`src/rtl/mdio_pkg.sv`:
```
// MDIO master shared definitions: start codes, opcodes, frame field lengths, FSM states.
// Latency: n/a (definitions only).
// Backpressure: n/a.
package mdio_pkg;

    // Start-of-frame codes
    localparam logic [1:0] ST_C22 = 2'b01;
    localparam logic [1:0] ST_C45 = 2'b00;

    // Opcodes
    localparam logic [1:0] OP_C22_WR   = 2'b01;
    localparam logic [1:0] OP_C22_RD   = 2'b10;
    localparam logic [1:0] OP_C45_ADDR = 2'b00;
    localparam logic [1:0] OP_C45_WR   = 2'b01;
    localparam logic [1:0] OP_C45_RD   = 2'b11;
    localparam logic [1:0] OP_C45_PRIA = 2'b10;

    // Frame field lengths in bits (after preamble)
    localparam int HDR_LEN  = 14;
    localparam int TA_LEN   = 2;
    localparam int DATA_LEN = 16;

    // Turnaround pattern driven by the master on write-type frames
    localparam logic [1:0] TA_DRIVE = 2'b10;

    typedef enum logic [2:0] {
        S_IDLE,
        S_PRE,
        S_HDR,
        S_TA,
        S_DATA,
        S_RESP
    } state_t;

    // Frames in which the PHY owns the line from TA onward
    function automatic logic is_read(input logic c45, input logic [1:0] op);
        if (c45) begin
            return (op == OP_C45_RD) || (op == OP_C45_PRIA);
        end
        return op == OP_C22_RD;
    endfunction

endpackage

```
`src/rtl/mdio_mdc_gen.sv`:
```
// MDC divider: mdc low for CLK_DIV cycles then high for CLK_DIV cycles, with window strobes.
// Latency: first window starts on the first cycle en is high after being low.
// Backpressure: none; free-running while en is high, cleared while en is low.
// Ports: clk/rst system clock and sync reset; en runs the divider; mdc is the management
// clock; win_start marks the first cycle of a bit window, win_end the last.
module mdio_mdc_gen #(
    parameter int CLK_DIV = 50
) (
    input  logic clk,
    input  logic rst,
    input  logic en,
    output logic mdc,
    output logic win_start,
    output logic win_end
);

    localparam int DIV_W = $clog2(CLK_DIV);
    localparam logic [DIV_W-1:0] DIV_LAST = DIV_W'(CLK_DIV - 1);

    logic [DIV_W-1:0] div_cnt_q, div_cnt_d;
    logic             mdc_q, mdc_d;

    always_comb begin
        div_cnt_d = div_cnt_q;
        mdc_d     = mdc_q;
        if (div_cnt_q == DIV_LAST) begin
            div_cnt_d = '0;
            mdc_d     = ~mdc_q;
        end else begin
            div_cnt_d = div_cnt_q + DIV_W'(1);
        end
    end

    // Held cleared while disabled so every frame starts on a fresh low half
    always_ff @(posedge clk) begin
        if (rst || !en) begin
            div_cnt_q <= '0;
            mdc_q     <= 1'b0;
        end else begin
            div_cnt_q <= div_cnt_d;
            mdc_q     <= mdc_d;
        end
    end

    assign mdc       = mdc_q;
    assign win_start = en && (div_cnt_q == '0) && !mdc_q;
    assign win_end   = en && (div_cnt_q == DIV_LAST) && mdc_q;

endmodule

```
`src/rtl/mdio_master.sv`:
```
// MDIO Clause 22/45 management master: serialises one command, returns read data + error flag.
// Latency: rsp_valid at T+1+(PREAMBLE_LEN+32)*2*CLK_DIV after acceptance at T (T+1 if C45 unsupported).
// Backpressure: cmd_ready only in IDLE; response is a one-cycle pulse with no backpressure.
// Ports: cmd_* request (valid/ready), rsp_* completion, busy status, mdc/mdio_o/mdio_oe/mdio_i pad side.
module mdio_master #(
    parameter int CLK_DIV      = 50,
    parameter int PREAMBLE_LEN = 32,
    parameter int SUPPORT_C45  = 1
) (
    input  logic        clk,
    input  logic        rst,
    input  logic        cmd_valid,
    output logic        cmd_ready,
    input  logic        cmd_c45,
    input  logic [1:0]  cmd_op,
    input  logic [4:0]  cmd_phy,
    input  logic [4:0]  cmd_reg,
    input  logic [15:0] cmd_data,
    output logic        rsp_valid,
    output logic [15:0] rsp_data,
    output logic        rsp_err,
    output logic        busy,
    output logic        mdc,
    output logic        mdio_o,
    output logic        mdio_oe,
    input  logic        mdio_i
);

    import mdio_pkg::*;

    localparam logic [4:0] PRE_LAST  = 5'((PREAMBLE_LEN > 0) ? PREAMBLE_LEN - 1 : 0);
    localparam logic [4:0] HDR_LAST  = 5'(HDR_LEN - 1);
    localparam logic [4:0] TA_LAST   = 5'(TA_LEN - 1);
    localparam logic [4:0] DATA_LAST = 5'(DATA_LEN - 1);

    state_t      state_q, state_d;
    logic [4:0]  bit_cnt_q, bit_cnt_d;
    logic [31:0] tx_sr_q, tx_sr_d;      // ST,OP,PHY,REG,TA,DATA; MSB is the bit on the line
    logic        rd_q, rd_d;
    logic [15:0] rx_q, rx_d;
    logic        err_q, err_d;
    logic [15:0] rsp_data_q, rsp_data_d;
    logic        pad_o_q, pad_o_d;
    logic        pad_oe_q, pad_oe_d;

    logic        active;
    logic        bit_o, bit_oe;
    logic        win_start, win_end;

    assign active = (state_q == S_PRE) || (state_q == S_HDR) ||
                    (state_q == S_TA)  || (state_q == S_DATA);

    mdio_mdc_gen #(
        .CLK_DIV (CLK_DIV)
    ) u_mdc_gen (
        .clk       (clk),
        .rst       (rst),
        .en        (active),
        .mdc       (mdc),
        .win_start (win_start),
        .win_end   (win_end)
    );

    always_comb begin
        state_d    = state_q;
        bit_cnt_d  = bit_cnt_q;
        tx_sr_d    = tx_sr_q;
        rd_d       = rd_q;
        rx_d       = rx_q;
        err_d      = err_q;
        rsp_data_d = rsp_data_q;
        bit_o      = 1'b1;
        bit_oe     = 1'b0;
        pad_o_d    = 1'b1;
        pad_oe_d   = 1'b0;

        case (state_q)
            S_IDLE: begin
                if (cmd_valid) begin
                    tx_sr_d   = {(cmd_c45 ? ST_C45 : ST_C22), cmd_op, cmd_phy, cmd_reg,
                                 TA_DRIVE, cmd_data};
                    rd_d      = is_read(cmd_c45, cmd_op);
                    err_d     = 1'b0;
                    bit_cnt_d = '0;
                    if (cmd_c45 && (SUPPORT_C45 == 0)) begin
                        // No frame on the wire; report the rejection straight away
                        state_d = S_RESP;
                        err_d   = 1'b1;
                    end else if (PREAMBLE_LEN == 0) begin
                        state_d = S_HDR;
                    end else begin
                        state_d = S_PRE;
                    end
                end
            end

            S_PRE: begin
                bit_o  = 1'b1;
                bit_oe = 1'b1;
                if (win_end) begin
                    if (bit_cnt_q == PRE_LAST) begin
                        state_d   = S_HDR;
                        bit_cnt_d = '0;
                    end else begin
                        bit_cnt_d = bit_cnt_q + 5'd1;
                    end
                end
            end

            S_HDR: begin
                bit_o  = tx_sr_q[31];
                bit_oe = 1'b1;
                if (win_end) begin
                    tx_sr_d = {tx_sr_q[30:0], 1'b1};
                    if (bit_cnt_q == HDR_LAST) begin
                        state_d   = S_TA;
                        bit_cnt_d = '0;
                    end else begin
                        bit_cnt_d = bit_cnt_q + 5'd1;
                    end
                end
            end

            S_TA: begin
                bit_o  = rd_q ? 1'b1 : tx_sr_q[31];
                bit_oe = !rd_q;
                if (win_end) begin
                    tx_sr_d = {tx_sr_q[30:0], 1'b1};
                    if (bit_cnt_q == TA_LAST) begin
                        // A responding PHY pulls the second TA bit low
                        if (rd_q) begin
                            err_d = mdio_i;
                        end
                        state_d   = S_DATA;
                        bit_cnt_d = '0;
                    end else begin
                        bit_cnt_d = bit_cnt_q + 5'd1;
                    end
                end
            end

            S_DATA: begin
                bit_o  = rd_q ? 1'b1 : tx_sr_q[31];
                bit_oe = !rd_q;
                if (win_end) begin
                    tx_sr_d = {tx_sr_q[30:0], 1'b1};
                    rx_d    = {rx_q[14:0], mdio_i};
                    if (bit_cnt_q == DATA_LAST) begin
                        if (rd_q) begin
                            rsp_data_d = {rx_q[14:0], mdio_i};
                        end
                        state_d   = S_RESP;
                        bit_cnt_d = '0;
                    end else begin
                        bit_cnt_d = bit_cnt_q + 5'd1;
                    end
                end
            end

            S_RESP: begin
                state_d   = S_IDLE;
                bit_cnt_d = '0;
            end

            default: begin
                state_d = S_IDLE;
            end
        endcase

        // Pad drive is re-evaluated only on the first cycle of a window and held otherwise
        if (active) begin
            pad_o_d  = win_start ? bit_o  : pad_o_q;
            pad_oe_d = win_start ? bit_oe : pad_oe_q;
        end
    end

    always_ff @(posedge clk) begin
        if (rst) begin
            state_q    <= S_IDLE;
            bit_cnt_q  <= '0;
            tx_sr_q    <= '0;
            rd_q       <= 1'b0;
            rx_q       <= '0;
            err_q      <= 1'b0;
            rsp_data_q <= '0;
            pad_o_q    <= 1'b1;
            pad_oe_q   <= 1'b0;
        end else begin
            state_q    <= state_d;
            bit_cnt_q  <= bit_cnt_d;
            tx_sr_q    <= tx_sr_d;
            rd_q       <= rd_d;
            rx_q       <= rx_d;
            err_q      <= err_d;
            rsp_data_q <= rsp_data_d;
            pad_o_q    <= pad_o_d;
            pad_oe_q   <= pad_oe_d;
        end
    end

    assign cmd_ready = (state_q == S_IDLE) && !rst;
    assign rsp_valid = (state_q == S_RESP);
    assign rsp_data  = rsp_data_q;
    assign rsp_err   = rsp_valid && err_q;
    assign busy      = (state_q != S_IDLE);
    assign mdio_o    = pad_o_d;
    assign mdio_oe   = pad_oe_d;

endmodule

```
`config.mk`:
```
export PLATFORM = asap7
export DESIGN_NAME = mdio_master
export DESIGN_NICKNAME = d
export VERILOG_FILES = /design/src/rtl/mdio_pkg.sv /design/src/rtl/mdio_mdc_gen.sv /design/src/rtl/mdio_master.sv
export SDC_FILE = /design/constraint.sdc
export NUM_CORES = 1
export LEC_CHECK = 0
export BUFFER_PORTS_ARGS = -buffer_cell BUFx2_ASAP7_75t_R
export CAP_MARGIN = 20
export CELL_PAD_IN_SITES_DETAIL_PLACEMENT = 0
export CELL_PAD_IN_SITES_GLOBAL_PLACEMENT = 2
export CORE_ASPECT_RATIO = 1.2
export CORE_MARGIN = 1.2
export CORE_UTILIZATION = 38
export CORNER = WC
export CTS_CLUSTER_SIZE = 8
export DETAILED_ROUTE_END_ITERATION = 16
export PLACE_DENSITY = 0.93
export SETUP_SLACK_MARGIN = 2.0
export SKIP_LAST_GASP = 1
export SLEW_MARGIN = 10
export SYNTH_ARGS = -nofsm -noshare
export SYNTH_HDL_FRONTEND = slang
export SYNTH_SLANG_ARGS = --single-unit
```
`constraint.sdc`:
```
# times in ps, capacitances in fF
create_clock -name clk -period 657 [get_ports clk]
set_clock_uncertainty 20 [all_clocks]
set_input_delay 131.4 -clock clk [delete_from_list [all_inputs] [get_ports clk]]
set_output_delay 131.4 -clock clk [all_outputs]
set_load 0.5 [all_outputs]
```
==> results.ini, run 1 <==
[clock_tree]
cts-htree-levels = 3
path_clk_slew_ps = 37
cts_tree = done
clock_path_buffers = 2
cts.sinks = 82
clk-insertion-delay-late_ps = 93
numCtsBuffers = 9
cts_hold_buffers = 0
clockRootBuffer = BUFx4
postCtsSetupBuffers = 0

[sta]
tightest_slew_ps = 183
fin_crit_ps = 624
tns_ps = 0
hold_viol_final = 0
setup_viol = 0
slew_violations = 0
max_freq_ghz = 1.60
fin_crit_sh_pct = 95.0
fin_ws_ps = 33.2
relSlewSlack_pct = 42.7
rsz0062_at_grt = no

[place]
place_area_um2 = 64.0
portBuffers = 55
place_hpwl_um = 697
dp_slack_ps = 102
place_congestion = 0.549

[synth]
yosys.area.top_type = DFFHQNx1
synth-main-ff-cell = DFFHQNx1
synth_seq_cells = 82
synth_nets = 556
synth.top_cell.area_share_pct = 37.8
ys_seq_area_share_pct = 37.8
synth_warnings = 1
ys_top_cells_by_count = 89 x BUFx2, 82 x DFFHQNx1, 74 x NAND2x1, 65 x OA211x2, 47 x INVx1
syn_inst = 523
async_flop_share_pct = 0
yosys-top-cells-area = DFFHQNx1 38%, OA211x2 12%, BUFx2 10%
synth_area_um2 = 63.2
syn_area_per_cell_um2 = 0.121
synth_cell_types = 31
yosysMostFrequentCell = BUFx2

[grt]
grt_first_pass_wirelength_um = 1740
grt_max_degree = 69
grt_overflow = 0
grtUsageTotal_pct = 5.70
first_global_vias = 3908

[floorplanning]
io_pins = 56
rows = 51
dieWidth_um = 14.2
core_area_um2 = 161
dieArea_um2 = 234
initial_core_util_pct = 39.2
die_y_um = 16.5

[route]
drtIter0Drc = 135
avgViaCountPerCell = 6.52
wl_per_cell_um = 1.68
antenna_left = 0
drc = 0
drt_wl_total_um = 1020
num_vias = 3969
dr.pass1.iters = 4

[pwr]
switching_share_pct = 33.2
p_int_uw = 265
power_frac_clock_pct = 16.7
seqPwrFrac_pct = 47.0
switchingPower_uw = 132
p_per_area_nw_per_um2 = 6070
total_leakage_power_uw = 0.795
peakVddDrop_v = 0.00178
power_frac_comb_pct = 36.3

[worst_setup_path]
r2r_start = u_mdc_gen.div_cnt_q[4]$_SDFF_PP0_
start_kind = register
timing.rr.end = tx_sr_q[21]$_SDFFE_PP0P_
worstRegToRegCells = 7
required_ps = 506
critPathMaxFanout = 13
path_cells = AND2x2, AND2x2, OA21x2, OA211x2, OAI21x1, BUFx2
crit_start = state_q[1]$_SDFFE_PP0P_
slowest_stage = DFFHQNx2
r2r_slack_ps = 90
cp-end-kind = output pin
path_class = register to output pin
crit_end = mdio_o
cpMostUsedCell = AND2x2
critical_path.max_stage_delay_ps = 134
crit_arrival_ps = 472

[layout]
drive_gt1_share_pct = 37.5
areaGrowthSynthToFinish_pct = 3.69
final_nets = 537
num_antenna_cells = 0
fin_area_um2 = 65.5
fillers = 801

[hold_path]
hold_path.class = input port to register

[run_status]
outcome = complete, no violations

[job]
maxCapViolations = 0

-- layout make-up --
cell class              instances  area, um2  share of cell area (%)
multi-input cells             300       30.1                    46.0
flip-flops and latches         82       24.0                    36.6
repair buffers                 64       4.93                    7.52
well taps                     102       2.97                    4.54
inverters                      47       2.08                    3.18
clock buffers                  12       1.31                    2.00
clock inverters                 2      0.146                   0.223
-- layout by cell type, fill, tap and decap left out, drive strengths merged --
| cell | count |
|---|---|
| DFFHQN | 82 |
| BUF | 76 |
| NAND2 | 74 |
| OA211 | 65 |
| INV | 49 |
| AO21 | 39 |
| NOR2 | 29 |
| AND2 | 17 |
| OA21 | 12 |
| AND3 | 11 |
| OR3 | 11 |
| OR4 | 8 |
| OR2 | 5 |
| AND4 | 5 |
| OAI21 | 3 |
| AOI21 | 3 |
| AOI211 | 3 |
| AND5 | 3 |
| XNOR2 | 2 |
| XOR2 | 2 |
| OR5 | 2 |
| NAND3 | 1 |
| AO221 | 1 |
| OAI22 | 1 |
| AO211 | 1 |
| NOR3 | 1 |
| OA31 | 1 |
-- stage by stage --
step	power [uW]	utilization (%)	hold slack [ps]	cells
after global placement	335	39.7	71.0	595
after CTS	400	40.6	63.2	609
after floorplan	340	-	66.1	523
after global routing	414	40.6	59.5	609
after detailed placement	336	39.7	72.7	595
final	398	40.6	67.5	609
-- repair_timing --
| item | in CTS | in global routing |
|---|---|---|
| pin swaps | 0 | 0 |
| endpoints found under the setup margin | 1 | 2 |
| resized for setup | 2 | 2 |
-- kinds of logic after synthesis --
| family | after synthesis | share of synthesized area (%) |
|---|---|---|
| compound gates | 129 | 22.5 |
| xor+xnor | 4 | 1.02 |
| buf+inv | 141 | 14.5 |
| flops | 82 | 37.8 |
| simple gates | 167 | 24.2 |
-- layer usage --
| metal | GRT usage (%) | vias to the layer above | routed length [um] |
|---|---|---|---|
| M1 | - | 1658 | - |
| M2 | 12.4 | 2114 | 421 |
| M3 | 11.0 | 161 | 477 |
| M4 | 2.23 | 36 | 79 |
| M5 | 2.31 | 0 | 43 |
| M6 | 0 | 0 | 0 |
| M7 | 0 | - | 0 |
-- worst min path at each step --
stage / start / to / slack, ps / depth (start not counted)
6_report: mdio_i / rx_q[0]$_SDFFE_PP0P_ / 68 / 2
5_1_grt: mdio_i / rx_q[0]$_SDFFE_PP0P_ / 60 / 2
4_1_cts: mdio_i / rx_q[0]$_SDFFE_PP0P_ / 63 / 2
3_5_place_dp: tx_sr_q[30]$_SDFFE_PP0P_ / tx_sr_q[30]$_SDFFE_PP0P_ / 73 / 2
3_3_place_gp: tx_sr_q[30]$_SDFFE_PP0P_ / tx_sr_q[30]$_SDFFE_PP0P_ / 71 / 2
2_1_floorplan: tx_sr_q[17]$_SDFFE_PP0P_ / tx_sr_q[17]$_SDFFE_PP0P_ / 66 / 1
-- worst max-delay path, delay by kind of cell (launching register included) --
kind	cells	cell delay [ps]
buf+inv	1	31
compound gates	3	111
simple gates	2	101
flops	1	134
-- registers in the layout (all words and copies together), names as in the netlist, 3 cells and up --
register,cells
tx_sr_q,32
state_q,3
rsp_data,16
u_mdc_gen.div_cnt_q,6
rx_q,15
bit_cnt_q,5
-- power groups by stage --
stage               Sequential [uW]  Combinational, uW  Clock [uW]
floorplan                       187                153           0
global placement                192                143           0
detailed placement              191                145           0
CTS                             187                145        68.0
global route                    189                153        71.6
finish                          187                145        66.3
Power figures use the tool's default switching activity.
==> run 2: changes to the inputs <==
- ABC_AREA: unset -> 1
- CORE_UTILIZATION: 38 -> 39
==> run 2 against run 1 <==
Compared with the run above: non-clock buffer count increased by 9; synthesized cell count is 1.5% lower; via count is 4.9% higher; largest power group is now combinational logic.
==> results.ini, run 2 <==
[run_status]
outcome = complete, no violations

[worst_setup_path]
start_kind = register
path_class = register to output pin
crit_arrival_ps = 479
critPathMaxFanout = 5
timing.rr.end = tx_sr_q[4]$_SDFFE_PP0P_
r2r_start = u_mdc_gen.div_cnt_q[0]$_SDFF_PP0_
r2r_slack_ps = 125
cp-end-kind = output pin
required_ps = 506
worstRegToRegCells = 9

[route]
antenna_left = 0
drtIter0Drc = 78
drt_wl_total_um = 1070
dr.pass1.iters = 4
drc = 0
wl_per_cell_um = 1.62
avgViaCountPerCell = 6.31
num_vias = 4164

[grt]
grt_first_pass_wirelength_um = 1810
grtUsageTotal_pct = 5.99
grt_max_degree = 48
first_global_vias = 4035
grt_overflow = 0

[synth]
async_flop_share_pct = 0
yosysMostFrequentCell = DFFHQNx1
yosys-top-cells-area = DFFHQNx1 37%, AOI21x1 11%, OAI21x1 8.1%
synth-main-ff-cell = DFFHQNx1
synth_area_um2 = 64.8
synth_seq_cells = 82
yosys.area.top_type = DFFHQNx1
synth_nets = 548
ys_top_cells_by_count = 82 x DFFHQNx1, 63 x AOI21x1, 56 x INVx1, 49 x NAND2x1, 47 x NOR2x1
syn_inst = 515
synth_cell_types = 24
synth_warnings = 1
ys_seq_area_share_pct = 36.9
syn_area_per_cell_um2 = 0.126
synth.top_cell.area_share_pct = 36.9

[sta]
fin_crit_sh_pct = 96.0
hold_viol_final = 0
tns_ps = 0
fin_crit_ps = 631
slew_violations = 0
relSlewSlack_pct = 22.7
max_freq_ghz = 1.59
tightest_slew_ps = 247
rsz0062_at_grt = no
setup_viol = 0
fin_ws_ps = 26.4

[layout]
final_common_cell = DFFHQNx1
seq_area_um2 = 23.9
final_nets = 586
regMostFlops = tx_sr_q
multi_input_area_um2 = 34.5
drive_gt1_share_pct = 28.5
num_antenna_cells = 0
largest_reg_flops = 32
mostFrequentLayoutCells = 80 x DFFHQNx1, 68 x BUFx2, 63 x AOI21x1, 53 x INVx1, 49 x NAND2x1
post-route-util_pct = 44.6
fillers = 811
areaGrowthSynthToFinish_pct = 11.1

[pwr]
total_leakage_power_uw = 0.859
peakVddDrop_v = 0.00183
p_per_area_nw_per_um2 = 6710

[place]
dp_slack_ps = 73.9
place_congestion = 0.561
place_hpwl_um = 808
portBuffers = 55

[clock_tree]
numCtsBuffers = 9
cts-htree-levels = 3
cts_hold_buffers = 0
cts.sinks = 82
cts_tree = done
clock_path_buffers = 2
clockRootBuffer = BUFx4
path_clk_slew_ps = 38
clk-insertion-delay-late_ps = 94

[job]
maxCapViolations = 0

[hold_path]
min-delay-start = mdio_i
hold_path.class = input port to register
min_path_cells = 3
whs_endpoint = rsp_data[0]$_SDFFE_PP0P_

[floorplanning]
core_area_um2 = 161
initial_core_util_pct = 40.2
rows = 51
die_y_um = 16.5
io_pins = 56
dieWidth_um = 14.2
dieArea_um2 = 234

run 2: cell types whose count changed in the layout (fill, tap and decap cells not counted), sizes merged, moves of 5 or more:
| cell | delta |
|---|---|
| AOI21 | +60 |
| OA211 | -49 |
| OAI21 | +42 |
| NOR2 | +21 |
| NAND2 | -20 |
| BUF | +12 |
| INV | +10 |
| NAND3 | +10 |
| OA21 | +9 |
| OR4 | -8 |
| AND4 | -5 |
| OR2 | -5 |
| OR3 | -5 |
run 2: report_power, final:
group	total, uW	leakage, uW	switching (uW)	internal (uW)
logic	200	0.596	124	75.5
registers	189	0.218	23.7	165
clock network	94.3	0.0447	40.2	54.0
total	483	0.859	188	294
run 2: cell type report:
cell class | count | area share (%)
inverter | 58 | 3.64
timing repair buffer | 73 | 7.80
tap | 102 | 4.13
clock buffer | 15 | 3.20
sequential | 82 | 33.2
clock inverter | 1 | 0.101
multi-input combinational | 329 | 47.9
run 2: routing by layer:
metal / routed length, um / GRT usage (%) / vias to the layer above
M4: 90 / 2.66 / 37
M1: - / - / 1745
M5: 41 / 1.90 / 0
M3: 523 / 12.0 / 148
M7: 0 / 0 / -
M6: 0 / 0 / 0
M2: 411 / 12.7 / 2234
run 2: what timing repair did:
item | CTS | global route
gates resized for setup | 2 | 3
setup endpoints to repair | 2 | 1
endpoints found under the hold margin | 0 | 0
pin swaps | 1 | 0
setup buffers | 4 | 3
run 2: logic make-up (layout without fill, tap and decap cells):
logic type | Yosys count | after routing | synth area share (%)
compound gates | 181 | 181 | 30.6
xor+xnor | 4 | 4 | 0.990
buf+inv | 104 | 147 | 9.94
flops | 82 | 82 | 36.9
simple gates | 144 | 144 | 21.6
run 2: how the worst max path moves through the flow:
stage	cells after the start	endpoint	slack, ps	start
after floorplan	5	cmd_ready	117	rst
after global placement	8	mdio_o	80	state_q[1]$_SDFFE_PP0P_
after detailed placement	8	mdio_o	74	state_q[1]$_SDFFE_PP0P_
after CTS	9	mdio_oe	8	state_q[1]$_SDFFE_PP0P_
after global routing	9	mdio_oe	4	state_q[0]$_SDFFE_PP0P_
final	8	mdio_o	26	state_q[0]$_SDFFE_PP0P_
run 2: through the flow:
step | total power (uW) | hold WS [ps] | area (um2) | instances
after CTS | 486 | 51.5 | 71.7 | 657
after detailed placement | 393 | 61.8 | 69.0 | 637
after global routing | 503 | 46.9 | 72.0 | 660
after global placement | 390 | 60.9 | 69.0 | 637
final | 483 | 54.3 | 72.0 | 660
after floorplan | 382 | 59.0 | 64.8 | 515
run 2: critical path, stage by stage, from the launching register on:
cell      delay (ps)
DFFHQNx1         109
NAND2x2           43
NOR2x2            35
BUFx2             54
OA21x2            44
OAI21x1           20
OAI21x1           25
NAND2x1           22
BUFx2             31
==> run 3: changes to the inputs <==
--- a/constraint.sdc
+++ b/constraint.sdc
@@ -4,3 +4,3 @@
 set_input_delay 131.4 -clock clk [delete_from_list [all_inputs] [get_ports clk]]
 set_output_delay 131.4 -clock clk [all_outputs]
-set_load 0.5 [all_outputs]
+set_load 5 [all_outputs]
==> run 3 against run 2 <==
Compared with the run above: power down 1.9%; cell area down 0.28%; largest cell class unchanged; die area unchanged.
==> results.ini, run 3 (synthesized netlist as in run 2, its figures left out) <==
[floorplanning]
io_pins = 56
dieWidth_um = 14.2
die_y_um = 16.5
initial_core_util_pct = 40.2
rows = 51
dieArea_um2 = 234
core_area_um2 = 161

[layout]
final_common_cell = DFFHQNx1
largest_reg_flops = 32
areaGrowthSynthToFinish_pct = 10.8
multi_input_area_um2 = 34.5
num_antenna_cells = 0
seq_area_um2 = 23.9
drive_gt1_share_pct = 28.4
final_nets = 587
regMostFlops = tx_sr_q
mostFrequentLayoutCells = 80 x DFFHQNx1, 68 x BUFx2, 63 x AOI21x1, 53 x INVx1, 49 x NAND2x1
fillers = 805
post-route-util_pct = 44.5

[place]
place_congestion = 0.565
place_hpwl_um = 804
portBuffers = 55

[route]
antenna_left = 0
wl_m4_um = 80
route.layer.m2.wl_um = 419
drtIter0Drc = 88
dr.pass1.iters = 4
num_vias = 4088
drc = 0
wl_per_cell_um = 1.59
m3WireLength_um = 515
drt_wl_total_um = 1050
avgViaCountPerCell = 6.18

[sta]
slew_violations = 0
relSlewSlack_pct = 25.8
tightest_slew_ps = 237
fin_crit_sh_pct = 96.1
max_freq_ghz = 1.58
setup_viol = 0
rsz0062_at_grt = no
tns_ps = 0
fin_crit_ps = 631
hold_viol_final = 0

[job]
maxCapViolations = 0

[worst_setup_path]
crit_arrival_ps = 480
path_class = register to output pin
start_kind = register
cp-end-kind = output pin
required_ps = 506
critPathMaxFanout = 5

[clock_tree]
cts.sinks = 82
path_clk_slew_ps = 40
numCtsBuffers = 9
clockRootBuffer = BUFx4
cts_tree = done
clock_path_buffers = 2
cts_hold_buffers = 0
clk-insertion-delay-late_ps = 95
cts-htree-levels = 3

[run_status]
outcome = complete, no violations

[pwr]
total_leakage_power_uw = 0.847
p_per_area_nw_per_um2 = 6600
peakVddDrop_v = 0.00196

[grt]
grt_max_degree = 37
grtUsageTotal_pct = 5.88
grt_first_pass_wirelength_um = 1790
grt_overflow = 0
first_global_vias = 4056

[hold_path]
hold_path.class = input port to register

[run 3: cell count changes in the layout (fill, tap and decap cells not counted)]
cell	change
AND3x1	+1
AND3x2	-1
BUFx10	+1
BUFx24	-2
BUFx5	-1
BUFx6f	+1
CKINVDCx5p33	+1
INVx3	-1
INVx5	+2
[run 3: power breakdown]
part           switching, uW  internal, uW
registers               23.8           165
clock network           42.5          36.1
logic                    129          77.3
total                    195           278
[run 3: final cells by class]
cell class | count | area share [%]
Tap cell | 102 | 4.14
Sequential cell | 82 | 33.3
Clock buffer | 13 | 2.17
Timing Repair Buffer | 74 | 7.96
Multi-Input combinational cell | 329 | 48.0
Clock inverter | 3 | 0.731
Inverter | 58 | 3.65
[run 3: through the flow]
step                      area [um2]  power (uW)  setup slack (ps)  cells  hold slack [ps]
final                           71.8         474              25.6    661             52.4
after global routing            71.8         493              3.91    661             47.4
after CTS                       71.7         477              7.48    660             50.3
after detailed placement        69.1         399              62.5    638             61.8
after global placement          69.1         397              68.7    638             60.9
after floorplan                 64.8         386              99.9    515             59.0
[run 3: path summary, 6_finish.rpt]
kind | startpoint | slack (ps) | cells after the start | endpoint
setup reg to reg | u_mdc_gen.div_cnt_q[0]$_SDFF_PP0_ | 125 | 9 | tx_sr_q[24]$_SDFFE_PP0P_
hold reg to reg | tx_sr_q[23]$_SDFFE_PP0P_ | 61 | 1 | tx_sr_q[23]$_SDFFE_PP0P_
hold / removal | mdio_i | 52 | 3 | rsp_data[0]$_SDFFE_PP0P_
setup / recovery | state_q[0]$_SDFFE_PP0P_ | 26 | 8 | mdio_oe
[run 3: what timing repair did]
action	in CTS	in global routing
endpoints found under the hold margin	0	0
setup endpoints to repair	2	2
pin swaps	1	1
gates resized for setup	3	2
setup buffers	6	1
cloned	0	0
[run 3: metal layers]
layer / part of all wire (%) / GRT usage (%)
M4: 7.6 / 2.56
M7: 0 / 0
M2: 40 / 12.5
M3: 49 / 11.7
M6: 0 / 0
M5: 3.5 / 1.86
[run 3: critical path, stage by stage (launching register included)]
cell and delay [ps]:
DFFHQNx1 107, INVx2 43, AND3x1 61, INVx1 29, NAND2x1 29, AO21x1 35
OAI21x1 21, INVx1 16, BUFx2 42
